### config.mk
export PLATFORM = ihp-sg13g2
export DESIGN_NAME = lcd_result_sequencer
export DESIGN_NICKNAME = d
export VERILOG_FILES = /design/src/rtl/lcd_result_sequencer_pkg.sv /design/src/rtl/bin2bcd_serial.sv /design/src/rtl/lcd_result_sequencer.sv
export SDC_FILE = /design/constraint.sdc
export NUM_CORES = 1
export LEC_CHECK = 0
export BUFFER_PORTS_ARGS = -buffer_cell sg13g2_buf_2
export CAP_MARGIN = 20
export CORE_MARGIN = 20
export CORE_UTILIZATION = 55
export CTS_CLUSTER_SIZE = 6
export DETAILED_ROUTE_END_ITERATION = 6
export PLACE_DENSITY = 0.75
export SLEW_MARGIN = 30
export SYNTH_ARGS = -nofsm -noshare
export SYNTH_HDL_FRONTEND = slang
export SYNTH_SLANG_ARGS = --single-unit
### constraint.sdc
create_clock -name clk -period 1.9 [get_ports clk]
set_clock_uncertainty 0.05 [all_clocks]
set_input_delay 0.095 -clock clk [delete_from_list [all_inputs] [get_ports clk]]
set_output_delay 0.095 -clock clk [all_outputs]
set_load 0.05 [all_outputs]
### src/rtl/lcd_result_sequencer_pkg.sv
// lcd_pkg: shared constants for the LCD result sequencer.
//   - top FSM and per-byte FSM state encodings
//   - HD44780 command bytes and ASCII constants
//   - dd_step(): one double-dabble iteration (add-3 adjust, then shift left)
package lcd_pkg;

    // Top FSM
    localparam logic [2:0] S_PWRUP = 3'd0;
    localparam logic [2:0] S_INIT  = 3'd1;
    localparam logic [2:0] S_IDLE  = 3'd2;
    localparam logic [2:0] S_CONV  = 3'd3;
    localparam logic [2:0] S_WRITE = 3'd4;

    // Per-byte FSM
    localparam logic [1:0] B_SETUP = 2'd0;
    localparam logic [1:0] B_PULSE = 2'd1;
    localparam logic [1:0] B_HOLD  = 2'd2;
    localparam logic [1:0] B_WAIT  = 2'd3;

    localparam logic [7:0] LCD_CMD_FUNCSET = 8'h38;
    localparam logic [7:0] LCD_CMD_DISPON  = 8'h0C;
    localparam logic [7:0] LCD_CMD_CLEAR   = 8'h01;
    localparam logic [7:0] LCD_CMD_ENTRY   = 8'h06;
    localparam logic [7:0] LCD_CMD_HOME_L1 = 8'h80;

    localparam logic [7:0] ASCII_ZERO  = 8'h30;
    localparam logic [7:0] ASCII_MINUS = 8'h2D;
    localparam logic [7:0] ASCII_SPACE = 8'h20;

    // {bcd[11:0], bin[7:0]}: adjust each BCD digit >= 5 by +3, then shift left.
    function automatic logic [19:0] dd_step(input logic [19:0] s);
        logic [19:0] t;
        t = s;
        for (int i = 0; i < 3; i++) begin
            if (t[8+4*i +: 4] >= 4'd5)
                t[8+4*i +: 4] = t[8+4*i +: 4] + 4'd3;
        end
        return {t[18:0], 1'b0};
    endfunction

endpackage

### src/rtl/bin2bcd_serial.sv
// bin2bcd_serial: serial double-dabble, 8-bit binary -> 3-digit BCD.
//   clk, reset : clock, synchronous active-high reset
//   start      : 1-cycle request; bin is sampled on this edge
//   bin        : value to convert
//   done       : 1-cycle pulse, 8 cycles after start
//   bcd        : {hundreds, tens, units}; stable from done until next start
module bin2bcd_serial
    import lcd_pkg::*;
(
    input  logic        clk,
    input  logic        reset,
    input  logic        start,
    input  logic [7:0]  bin,
    output logic        done,
    output logic [11:0] bcd
);

    logic [19:0] sr;
    logic [2:0]  steps;
    logic        run;

    assign bcd = sr[19:8];

    // The first shift happens on the start edge itself, so eight shifts
    // complete with done visible in the eighth cycle counted from start.
    always_ff @(posedge clk) begin
        if (reset) begin
            sr    <= '0;
            steps <= '0;
            run   <= 1'b0;
            done  <= 1'b0;
        end else begin
            done <= 1'b0;
            if (start) begin
                sr    <= dd_step({12'd0, bin});
                steps <= 3'd7;
                run   <= 1'b1;
            end else if (run) begin
                sr    <= dd_step(sr);
                steps <= steps - 3'd1;
                if (steps == 3'd1) begin
                    run  <= 1'b0;
                    done <= 1'b1;
                end
            end
        end
    end

endmodule

### src/rtl/lcd_result_sequencer.sv
// lcd_result_sequencer: HD44780 init + timed write of an ALU result as decimal ASCII.
//   clk, reset : clock, synchronous active-high reset
//   alu_result : value to display, captured on an accepted load
//   load       : 1-cycle request, accepted only while busy == 0
//   busy       : init or transaction in progress
//   lcd_data, lcd_rs, lcd_en : LCD bus; lcd_rw/lcd_on/lcd_blon are constants
// Optional feature macro: LCD_SIGNED_EN -- two's complement input, sign char
// written after the home command, one extra CONV cycle for the negate.
module lcd_result_sequencer
    import lcd_pkg::*;
#(
    parameter int PWRUP_WAIT_CYC = 2_000_000,
    parameter int EN_PULSE_CYC   = 12,
    parameter int CMD_WAIT_CYC   = 2_000,
    parameter int CLR_WAIT_CYC   = 82_000
) (
    input  logic       clk,
    input  logic       reset,
    input  logic [7:0] alu_result,
    input  logic       load,
    output logic       busy,
    output logic [7:0] lcd_data,
    output logic       lcd_rs,
    output logic       lcd_rw,
    output logic       lcd_en,
    output logic       lcd_on,
    output logic       lcd_blon
);

    localparam int M1   = (PWRUP_WAIT_CYC > EN_PULSE_CYC) ? PWRUP_WAIT_CYC : EN_PULSE_CYC;
    localparam int M2   = (CMD_WAIT_CYC > CLR_WAIT_CYC) ? CMD_WAIT_CYC : CLR_WAIT_CYC;
    localparam int MAXC = (M1 > M2) ? M1 : M2;
    // Counter holds N-1 for an N-cycle phase, so $clog2(max) bits suffice.
    localparam int CW   = (MAXC > 1) ? $clog2(MAXC) : 1;

    localparam logic [CW-1:0] PWRUP_LD = CW'(PWRUP_WAIT_CYC - 1);
    localparam logic [CW-1:0] PULSE_LD = CW'(EN_PULSE_CYC - 1);
    localparam logic [CW-1:0] CMD_LD   = CW'(CMD_WAIT_CYC - 1);
    localparam logic [CW-1:0] CLR_LD   = CW'(CLR_WAIT_CYC - 1);

    localparam logic [2:0] INIT_LAST = 3'd3;
`ifdef LCD_SIGNED_EN
    localparam logic [2:0] WR_LAST   = 3'd4;
`else
    localparam logic [2:0] WR_LAST   = 3'd3;
`endif

    logic [2:0]    state;
    logic [1:0]    bstate;
    logic [CW-1:0] cnt;
    logic [2:0]    idx;

    logic [2:0]    nidx;
    logic [7:0]    nbyte;
    logic          nrs;
    logic          last_byte;

    logic          bcd_start;
    logic [7:0]    bcd_in;
    logic          bcd_done;
    logic [11:0]   bcd;

    assign lcd_rw   = 1'b0;
    assign lcd_on   = 1'b1;
    assign lcd_blon = 1'b1;

`ifdef LCD_SIGNED_EN
    logic [7:0] value;
    logic       conv_first;
    // First CONV cycle forms the magnitude; 8'h80 maps to 128 unsigned.
    assign bcd_start = (state == S_CONV) && conv_first;
    assign bcd_in    = value[7] ? (~value + 8'd1) : value;
`else
    assign bcd_start = (state == S_IDLE) && load;
    assign bcd_in    = alu_result;
`endif

    bin2bcd_serial u_bcd (
        .clk   (clk),
        .reset (reset),
        .start (bcd_start),
        .bin   (bcd_in),
        .done  (bcd_done),
        .bcd   (bcd)
    );

    // Byte to present at the next SETUP: index restarts at 0 when entering
    // INIT or WRITE from another state, else advances.
    always_comb begin
        nidx  = (state == S_INIT || state == S_WRITE) ? idx + 3'd1 : 3'd0;
        nbyte = LCD_CMD_ENTRY;
        nrs   = 1'b0;
        if (state == S_PWRUP || state == S_INIT) begin
            case (nidx)
                3'd0:    nbyte = LCD_CMD_FUNCSET;
                3'd1:    nbyte = LCD_CMD_DISPON;
                3'd2:    nbyte = LCD_CMD_CLEAR;
                default: nbyte = LCD_CMD_ENTRY;
            endcase
        end else begin
            nrs = (nidx != 3'd0);
            case (nidx)
                3'd0:    nbyte = LCD_CMD_HOME_L1;
`ifdef LCD_SIGNED_EN
                3'd1:    nbyte = value[7] ? ASCII_MINUS : ASCII_SPACE;
                3'd2:    nbyte = ASCII_ZERO + {4'd0, bcd[11:8]};
                3'd3:    nbyte = ASCII_ZERO + {4'd0, bcd[7:4]};
`else
                3'd1:    nbyte = ASCII_ZERO + {4'd0, bcd[11:8]};
                3'd2:    nbyte = ASCII_ZERO + {4'd0, bcd[7:4]};
`endif
                default: nbyte = ASCII_ZERO + {4'd0, bcd[3:0]};
            endcase
        end
        last_byte = (state == S_INIT) ? (idx == INIT_LAST) : (idx == WR_LAST);
    end

    always_ff @(posedge clk) begin
        if (reset) begin
            state    <= S_PWRUP;
            bstate   <= B_SETUP;
            cnt      <= PWRUP_LD;
            idx      <= '0;
            lcd_data <= 8'h00;
            lcd_rs   <= 1'b0;
            lcd_en   <= 1'b0;
            busy     <= 1'b1;
`ifdef LCD_SIGNED_EN
            value      <= '0;
            conv_first <= 1'b0;
`endif
        end else begin
            case (state)
                S_PWRUP: begin
                    if (cnt == '0) begin
                        state    <= S_INIT;
                        bstate   <= B_SETUP;
                        idx      <= nidx;
                        lcd_data <= nbyte;
                        lcd_rs   <= nrs;
                    end else begin
                        cnt <= cnt - 1'b1;
                    end
                end
                S_IDLE: begin
                    if (load) begin
                        busy  <= 1'b1;
                        state <= S_CONV;
`ifdef LCD_SIGNED_EN
                        value      <= alu_result;
                        conv_first <= 1'b1;
`endif
                    end
                end
                S_CONV: begin
`ifdef LCD_SIGNED_EN
                    conv_first <= 1'b0;
`endif
                    if (bcd_done) begin
                        state    <= S_WRITE;
                        bstate   <= B_SETUP;
                        idx      <= nidx;
                        lcd_data <= nbyte;
                        lcd_rs   <= nrs;
                    end
                end
                S_INIT, S_WRITE: begin
                    case (bstate)
                        B_SETUP: begin
                            lcd_en <= 1'b1;
                            bstate <= B_PULSE;
                            cnt    <= PULSE_LD;
                        end
                        B_PULSE: begin
                            if (cnt == '0) begin
                                lcd_en <= 1'b0;
                                bstate <= B_HOLD;
                            end else begin
                                cnt <= cnt - 1'b1;
                            end
                        end
                        B_HOLD: begin
                            bstate <= B_WAIT;
                            cnt    <= (!lcd_rs && lcd_data == LCD_CMD_CLEAR) ? CLR_LD : CMD_LD;
                        end
                        default: begin
                            if (cnt != '0) begin
                                cnt <= cnt - 1'b1;
                            end else if (last_byte) begin
                                state <= S_IDLE;
                                busy  <= 1'b0;
                            end else begin
                                bstate   <= B_SETUP;
                                idx      <= nidx;
                                lcd_data <= nbyte;
                                lcd_rs   <= nrs;
                            end
                        end
                    endcase
                end
                default: state <= S_PWRUP;
            endcase
        end
    end

endmodule

==> impl_summary.log, run 1 <==
INFO  metric synth_cells = about 490
INFO  metric max-cap-violations = 0
INFO  metric well_tap_count = 0
INFO  metric setup.worst_path.end_class = flop
INFO  metric synth_top_area_share = between 40% and 50%
INFO  metric routabilityCongestion = 0.509
INFO  metric leakage = 281 nW
INFO  metric synth_flop_cell = dfrbpq_1
INFO  metric min-delay-path-class = in2reg
INFO  metric yosys_warning_total = 1
INFO  metric crit_required = 2.05 ns
INFO  metric n_antenna_cell = 0
INFO  metric fin_worst_hold_slack = 0.167 ns
INFO  metric synth.top_cells.by_area = dfrbpq_1 (44%), a21oi_1 (6.8%), o21ai_1 (6.6%), nor2_1 (6.0%), nand2_1 (4.8%)
INFO  metric worst_r2r_endpoint = lcd_data[7]
INFO  metric hold_end = u_bcd.sr[15]
INFO  metric nets = 595
INFO  metric ys_seq_elements = between 60 and 70
INFO  metric tritoncts_sinks = 62
INFO  metric placement.io_buffers = 20
INFO  metric critical_path.startpoint_type = flop
INFO  metric worstPathMaxFanout = 8
INFO  metric wire_per_inst = just over 20 um
INFO  metric timing_worst_setup_path_type = reg2reg
INFO  metric finalMaxSlewViolations = 0
INFO  metric cp.arrival = between 1.5 and 2 ns
INFO  metric tightestPinTransition = between 0.3 and 0.4 ns
INFO  metric die_w = around 150 um
INFO  metric grtUsageTotal = a little over 7%
INFO  metric floorplan.die.height = between 150 and 200 um
INFO  metric rsz_0062_raised_after_global_routing = no
INFO  metric core_area = roughly 12,000 um2
INFO  metric cts_max_path_buffers = 2
INFO  metric initial_core_util = between 50% and 60%
INFO  metric tritoncts_clock_tree = done
INFO  metric ir_worst_vdd = between 0.004 and 0.005 V
INFO  metric post_drt_via_cell_ratio = 5.85
INFO  metric detail_route.first_pass.iterations = 4
INFO  metric vias = around 3,400
INFO  metric syn2layout_area_growth = 14.8%
INFO  metric ff_to_ff_setup_slack = around 0.19 ns
INFO  metric violations = max-fanout violations
INFO  metric finalHoldViolations = 0
INFO  metric detailed_place_hpwl = about 9000 um
INFO  metric drt.antenna.violating_nets = 0
INFO  metric clockRootBuffer = buf_4
INFO  metric synth_largest_area_cell = dfrbpq_1
INFO  metric placement_rows = 28
INFO  metric route.final.wire_length = between 10,000 and 15,000 um
INFO  metric cts_setup_buffers = 0
INFO  metric grt_pass1_vias = approximately 3,400
INFO  metric yosysUniqueCellTypes = 37
INFO  metric cts_repair_resize_count = 0
INFO  metric cts.htree.levels = 4
INFO  metric die-area = around 23,000 um2
INFO  metric clk_transition_reported_paths = ~0.03 ns
INFO  metric period_needed = between 1.5 and 2 ns
INFO  metric hold-path-cell-count = 5
INFO  metric slew-limit-headroom = 85.0%
INFO  metric drive_gt1_share = 7.53%
INFO  metric fin_tns_setup = 0 ns
INFO  metric final-setup-viol-count = 0
INFO  metric drt_first_iter_violations = between 200 and 250
INFO  metric power.density_cell_area = 353 nW/um2
INFO  metric synth.cell_area = roughly 6900 um2
INFO  metric hp-start = load
INFO  metric synth_seq_area_share = between 40% and 50%
INFO  metric cts-hold-fix-buffers = 9
INFO  metric drv_fanout = 1
INFO  metric max_clock_freq = ~580 MHz
INFO  metric grt_start_max_net_pins = 17
INFO  metric syn_area_per_cell = approximately 14 um2
INFO  metric design.portCount = 25
INFO  metric first_pass_grt_wire_length = between 15,000 and 20,000 um
INFO  metric reg2regPathDepth = 8
INFO  metric timing.final.crit_share = 90.2%
INFO  metric antenna_found_initial = 0
INFO  metric globalRoute.totalOverflow = 0
INFO  metric drt_drc_violations_left = 0
INFO  metric tritoncts.num_buffers = 17
INFO  metric run_status = finished with violations
INFO  metric clkLatencyLatePin = around 0.33 ns
INFO  metric rr_startpoint = cnt[0]
## how the worst max path moves through the flow
stage | from | endpoint | slack (ns)
detailed placement | cnt[0] | lcd_data[7] | 0.22
finish | cnt[0] | lcd_data[7] | 0.19
floorplan | cnt[0] | cnt[19] | 0.38
global route | cnt[0] | lcd_data[7] | 0.06
global placement | cnt[0] | lcd_data[7] | 0.29
CTS | cnt[0] | lcd_data[7] | 0.21
## worst max-delay path, cell delays in order, from the launching register on
cell      delay, ns
dfrbpq_1       0.24
nor4_2         0.29
nand3_1        0.28
nor3_1         0.19
a21oi_2        0.14
buf_1          0.13
buf_1          0.11
nand2b_1       0.09
a21oi_1        0.07
## where the power goes
group	internal, W	total, W	switching, W
clock network	0.000636	0.000998	0.000362
logic	0.0000212	0.0000637	0.0000425
registers	0.00173	0.00174	0.00000421
## cells in the mapped netlist (7+ instances only)
library cell and n:
a221oi_1 10, buf_1 39, nand3_1 21, o21ai_1 50
a22oi_1 8, nor2_1 57, a21o_1 9, nand2b_1 14
nor3_1 13, dfrbpq_1 62, inv_1 20, nand2_1 46
a21oi_1 52, or2_1 8, and2_1 17, nor2b_1 7
## metrics by stage
stage | power (W) | utilization (%) | worst slack [ns] | cells | cell area (um2)
after floorplan | 0.00179 | - | 0.379 | 549 | 7370
after global placement | 0.00180 | 62.3 | 0.293 | 556 | 7380
after CTS | 0.00282 | 67.0 | 0.206 | 584 | 7930
final | 0.00280 | 67.0 | 0.187 | 584 | 7930
after global routing | 0.00288 | 67.0 | 0.0554 | 584 | 7930
after detailed placement | 0.00180 | 62.3 | 0.216 | 556 | 7380
## logic make-up after synthesis
kind of cell	share of synthesized area, %
other	0.210
buffers and inverters	7.65
flip-flops	44.0
AND/OR/NAND/NOR	26.2
multiplexers	1.05
AO/OA/AOI/OAI	19.0
XOR/XNOR	1.89
## cell usage in the layout (no fill, tap or decap), types with 17 or more instances in the layout
cell / count
buf_1: 34
nand3_1: 21
buf_2: 20
a21oi_1: 52
and2_1: 17
nor2_1: 57
nand2_1: 46
tiehi: 64
o21ai_1: 50
inv_1: 22
dfrbpq_1: 62
## layout make-up
type | count | area, um2
clock buffer | 17 | 392
clock inverter | 2 | 10.9
fill | 618 | 3910
inverter | 20 | 109
multi-input combinational | 354 | 3330
sequential | 62 | 3040
tie | 66 | 479
timing repair buffer | 63 | 575
## layer usage
metal | track usage, % | wire (um) | part of all wire, % | up-vias
Metal5 | 0 | 42 | 0.35 | -
Metal4 | 0 | 471 | 4.0 | 6
Metal3 | 11.7 | 5310 | 45 | 101
Metal2 | 17.6 | 6040 | 51 | 1474
Metal1 | - | - | - | 1836
## sequential cells by signal, summed over array words and instances (netlist names)
name and flops:
u_bcd.done 1, state 3, cnt 21, idx 3, busy 1, lcd_data 6, u_bcd.run 1, lcd_rs 1
bstate 2, u_bcd.steps 3, lcd_en 1, u_bcd.sr 19
Note: power is estimated with default switching activity, not from simulation.
==> run 2: changes to the inputs <==
--- a/config.mk
+++ b/config.mk
@@ -7,11 +7,11 @@
 export LEC_CHECK = 0
 export BUFFER_PORTS_ARGS = -buffer_cell sg13g2_buf_2
 export CAP_MARGIN = 20
-export CORE_MARGIN = 20
 export CORE_UTILIZATION = 55
 export CTS_CLUSTER_SIZE = 6
 export DETAILED_ROUTE_END_ITERATION = 6
 export PLACE_DENSITY = 0.75
+export RECOVER_POWER = 100
 export SLEW_MARGIN = 30
 export SYNTH_ARGS = -nofsm -noshare
 export SYNTH_HDL_FRONTEND = slang
==> constraint.sdc (replaced) <==
create_clock -name clk -period 1.9 [get_ports clk]
set_clock_uncertainty 0.05 [all_clocks]
set_input_delay 0.095 -clock clk [delete_from_list [all_inputs] [get_ports clk]]
set_output_delay 0.095 -clock clk [all_outputs]
set_load 0.02 [all_outputs]
==> run 2 against run 1 <==
The flow still finishes with violations (max-fanout violations). Via count grew 1.4%. Global-route usage grew 1.1 points. Critical path depth shrank 2. Hold slack lost 0.069 ns. First-iteration DRC count grew 2.6%. Die area shrank 6.5%. Sequential cell count is the same. Critical endpoint is now state[0]. Setup slack gained 0.037 ns. Largest cell class unchanged. Sequential power is essentially flat.
==> impl_summary.log, run 2 (same netlist as run 1, synthesis figures left out) <==
INFO  metric run_status = finished with violations (unchanged)
INFO  metric violations = max-fanout violations (unchanged)
INFO  metric place_inst = 554 (was 556)
INFO  metric tritoncts_sinks = 62 (unchanged)
INFO  metric setup.worst_path.end_class = flop (unchanged)
INFO  metric finalMaxSlewViolations = 0 (unchanged)
INFO  metric top_registers = cnt x21, u_bcd.sr x19, lcd_data x6 (unchanged)
INFO  metric registers.top_by_ff_count = cnt (unchanged)
INFO  metric p_int = 0.00239 W (about the same)
INFO  metric leakage = 306 nW (was 281 nW)
INFO  metric n_antenna_cell = 0 (unchanged)
INFO  metric timing.final.crit_share = 88.2% (was 90.2%)
INFO  metric die-area = 21,600 um2 (was 23,100 um2)
INFO  metric tightestPinTransition = 0.370 ns (was 0.377 ns)
INFO  metric tritoncts_clock_tree = done (unchanged)
INFO  metric final_util = 64.6% (was 67.0%)
INFO  metric power.density_cell_area = 355 nW/um2 (was 353 nW/um2)
INFO  metric finalHoldViolations = 0 (unchanged)
INFO  metric vias = 3,464 (was 3,417)
INFO  metric timing.final.ws_setup = 0.224 ns (was 0.187 ns)
INFO  metric nets = 593 (was 595)
INFO  metric wire_per_inst = 21.0 um (was 20.3 um)
INFO  metric fillerInstances = 638 (was 618)
INFO  metric layoutNonFillerInstCount = 582 (was 584)
INFO  metric drv_fanout = 1 (unchanged)
INFO  metric cp.arrival = 1.83 ns (was 1.86 ns)
INFO  metric first_pass_grt_wire_length = 20,500 um (was 19,500 um)
INFO  metric multi_input_comb_area = 3310 um2 (was 3330 um2)
INFO  metric cts.htree.levels = 4 (unchanged)
INFO  metric drive_gt1_share = 5.15% (was 7.53%)
INFO  metric netSwitchingPower = 0.000407 W (was 0.000409 W)
INFO  metric largest_reg_flops = 21 (unchanged)
INFO  metric p_clk_share = 35.8% (was 35.7%)
INFO  metric share_seq_of_total_power = 62.1% (was 62.0%)
INFO  metric placement.io_buffers = 20 (unchanged)
INFO  metric crit_required = 2.06 ns (was 2.05 ns)
INFO  metric slew-limit-headroom = 85.2% (was 85.0%)
INFO  metric cts_max_path_buffers = 2 (unchanged)
INFO  metric routabilityCongestion = 0.477 (was 0.509)
INFO  metric max_clock_freq = 597 MHz (was 584 MHz)
INFO  metric syn2layout_area_growth = 14.1% (was 14.8%)
INFO  metric detail_route.first_pass.iterations = 5 (was 4)
INFO  metric final-setup-viol-count = 0 (unchanged)
INFO  metric route.final.wire_length = 12,200 um (was 11,900 um)
INFO  metric power.share.switching = 14.5% (was 14.6%)
INFO  metric clockRootBuffer = buf_4 (unchanged)
INFO  metric well_tap_count = 0 (unchanged)
INFO  metric final_common_cell = tiehi (unchanged)
INFO  metric regArea = 3040 um2 (unchanged)
INFO  metric antenna_found_initial = 0 (unchanged)
INFO  metric rsz_0062_raised_after_global_routing = no (unchanged)
INFO  metric core_area = 12,200 um2 (was 11,800 um2)
INFO  metric layout.cells.most_common_list = tiehi (64), dfrbpq_1 (62), nor2_1 (57) (unchanged)
INFO  metric placement_rows = 29 (was 28)
INFO  metric globalRoute.totalOverflow = 0 (unchanged)
INFO  metric drt_drc_violations_left = 0 (unchanged)
INFO  metric period_needed = 1.68 ns (was 1.71 ns)
INFO  metric max-cap-violations = 0 (unchanged)
INFO  metric ir_worst_vdd = 0.00382 V (was 0.00456 V)
INFO  metric timing_worst_setup_path_type = reg2reg (unchanged)
INFO  metric tritoncts.num_buffers = 17 (unchanged)
INFO  metric post_drt_via_cell_ratio = 5.95 (was 5.85)
INFO  metric postPlaceCellArea = 7360 um2 (was 7380 um2)
INFO  metric drt_first_iter_violations = 236 (was 230)
INFO  metric dpl_worst_slack = 0.296 ns (was 0.216 ns)
INFO  metric stdcell_area = 7880 um2 (was 7930 um2)
INFO  metric critical_path.startpoint_type = flop (unchanged)
INFO  metric initial_core_util = 56.6% (was 58.3%)
INFO  metric cts_setup_buffers = 0 (unchanged)
INFO  metric grtUsageTotal = 8.21% (was 7.14%)
INFO  metric die_w = 147 um (was 152 um)
INFO  metric ff_to_ff_setup_slack = 0.22 ns (was 0.19 ns)
INFO  metric design.portCount = 25 (unchanged)
INFO  metric clkLatencyLatePin = 0.34 ns (was 0.33 ns)
INFO  metric grt_start_max_net_pins = 17 (unchanged)
INFO  metric clk_transition_reported_paths = 0.03 ns (about the same)
INFO  metric min-delay-path-class = in2reg (unchanged)
INFO  metric fin_tns_setup = 0 ns (unchanged)
INFO  metric drt.antenna.violating_nets = 0 (unchanged)
INFO  metric comb_power_share = 2.1% (was 2.3%)
INFO  metric worstPathMaxFanout = 7 (was 8)
INFO  metric floorplan.die.height = 147 um (was 152 um)
INFO  metric grt_pass1_vias = 3,404 (was 3,356)
INFO  metric detailed_place_hpwl = 9370 um (was 9040 um)
## run 2: power by group through the flow
stage | registers [W] | clock network [W] | logic (W)
3_5_place_dp | 0.00175 | 0 | 0.0000446
3_3_place_gp | 0.00175 | 0 | 0.0000441
2_1_floorplan | 0.00175 | 0 | 0.0000411
4_1_cts | 0.00173 | 0.00103 | 0.0000557
5_1_grt | 0.00173 | 0.00109 | 0.0000662
6_report | 0.00174 | 0.00100 | 0.0000587
## run 2: per-layer routing
layer | global-route usage [%] | wire [um] | vias up
Metal5 | 0 | 5 | -
Metal4 | 0.128 | 501 | 2
Metal3 | 12.2 | 5260 | 103
Metal2 | 21.6 | 6480 | 1530
Metal1 | - | - | 1829
## run 2: metrics by stage
stage,hold WS [ns],total power (W)
CTS,0.0879,0.00282
detailed placement,0.236,0.00180
floorplan,0.151,0.00179
global route,0.0950,0.00289
finish,0.0984,0.00280
global placement,0.224,0.00180
## run 2: final timing paths
path                             startpoint             end  depth (start not counted)
worst max-delay path                cnt[18]        state[0]                          6
worst min-delay path                   load  u_bcd.steps[1]                          4
worst max register to register      cnt[18]        state[0]                          6
worst min register to register  lcd_data[1]     lcd_data[1]                          2
## run 2: final cells by class
cell class,count,share of cell area (%)
Multi-Input combinational cell,354,42.0
Sequential cell,62,38.5
Timing Repair Buffer,61,6.88
Tie cell,66,6.08
Clock buffer,17,4.97
Inverter,20,1.38
Clock inverter,2,0.138
## run 2: worst max-delay path: stages, from the launching register on
cell      delay (ns)
dfrbpq_1        0.22
nor4_1          0.25
and4_1          0.23
nand2_1         0.21
a221oi_1        0.32
mux2_1          0.22
nor2_1          0.05
## run 2: what timing repair did
item,4_1_cts,5_1_grt
gates resized for setup,0,0
hold endpoints to repair,12,0
hold buffers,9,0
setup endpoints to repair,0,0
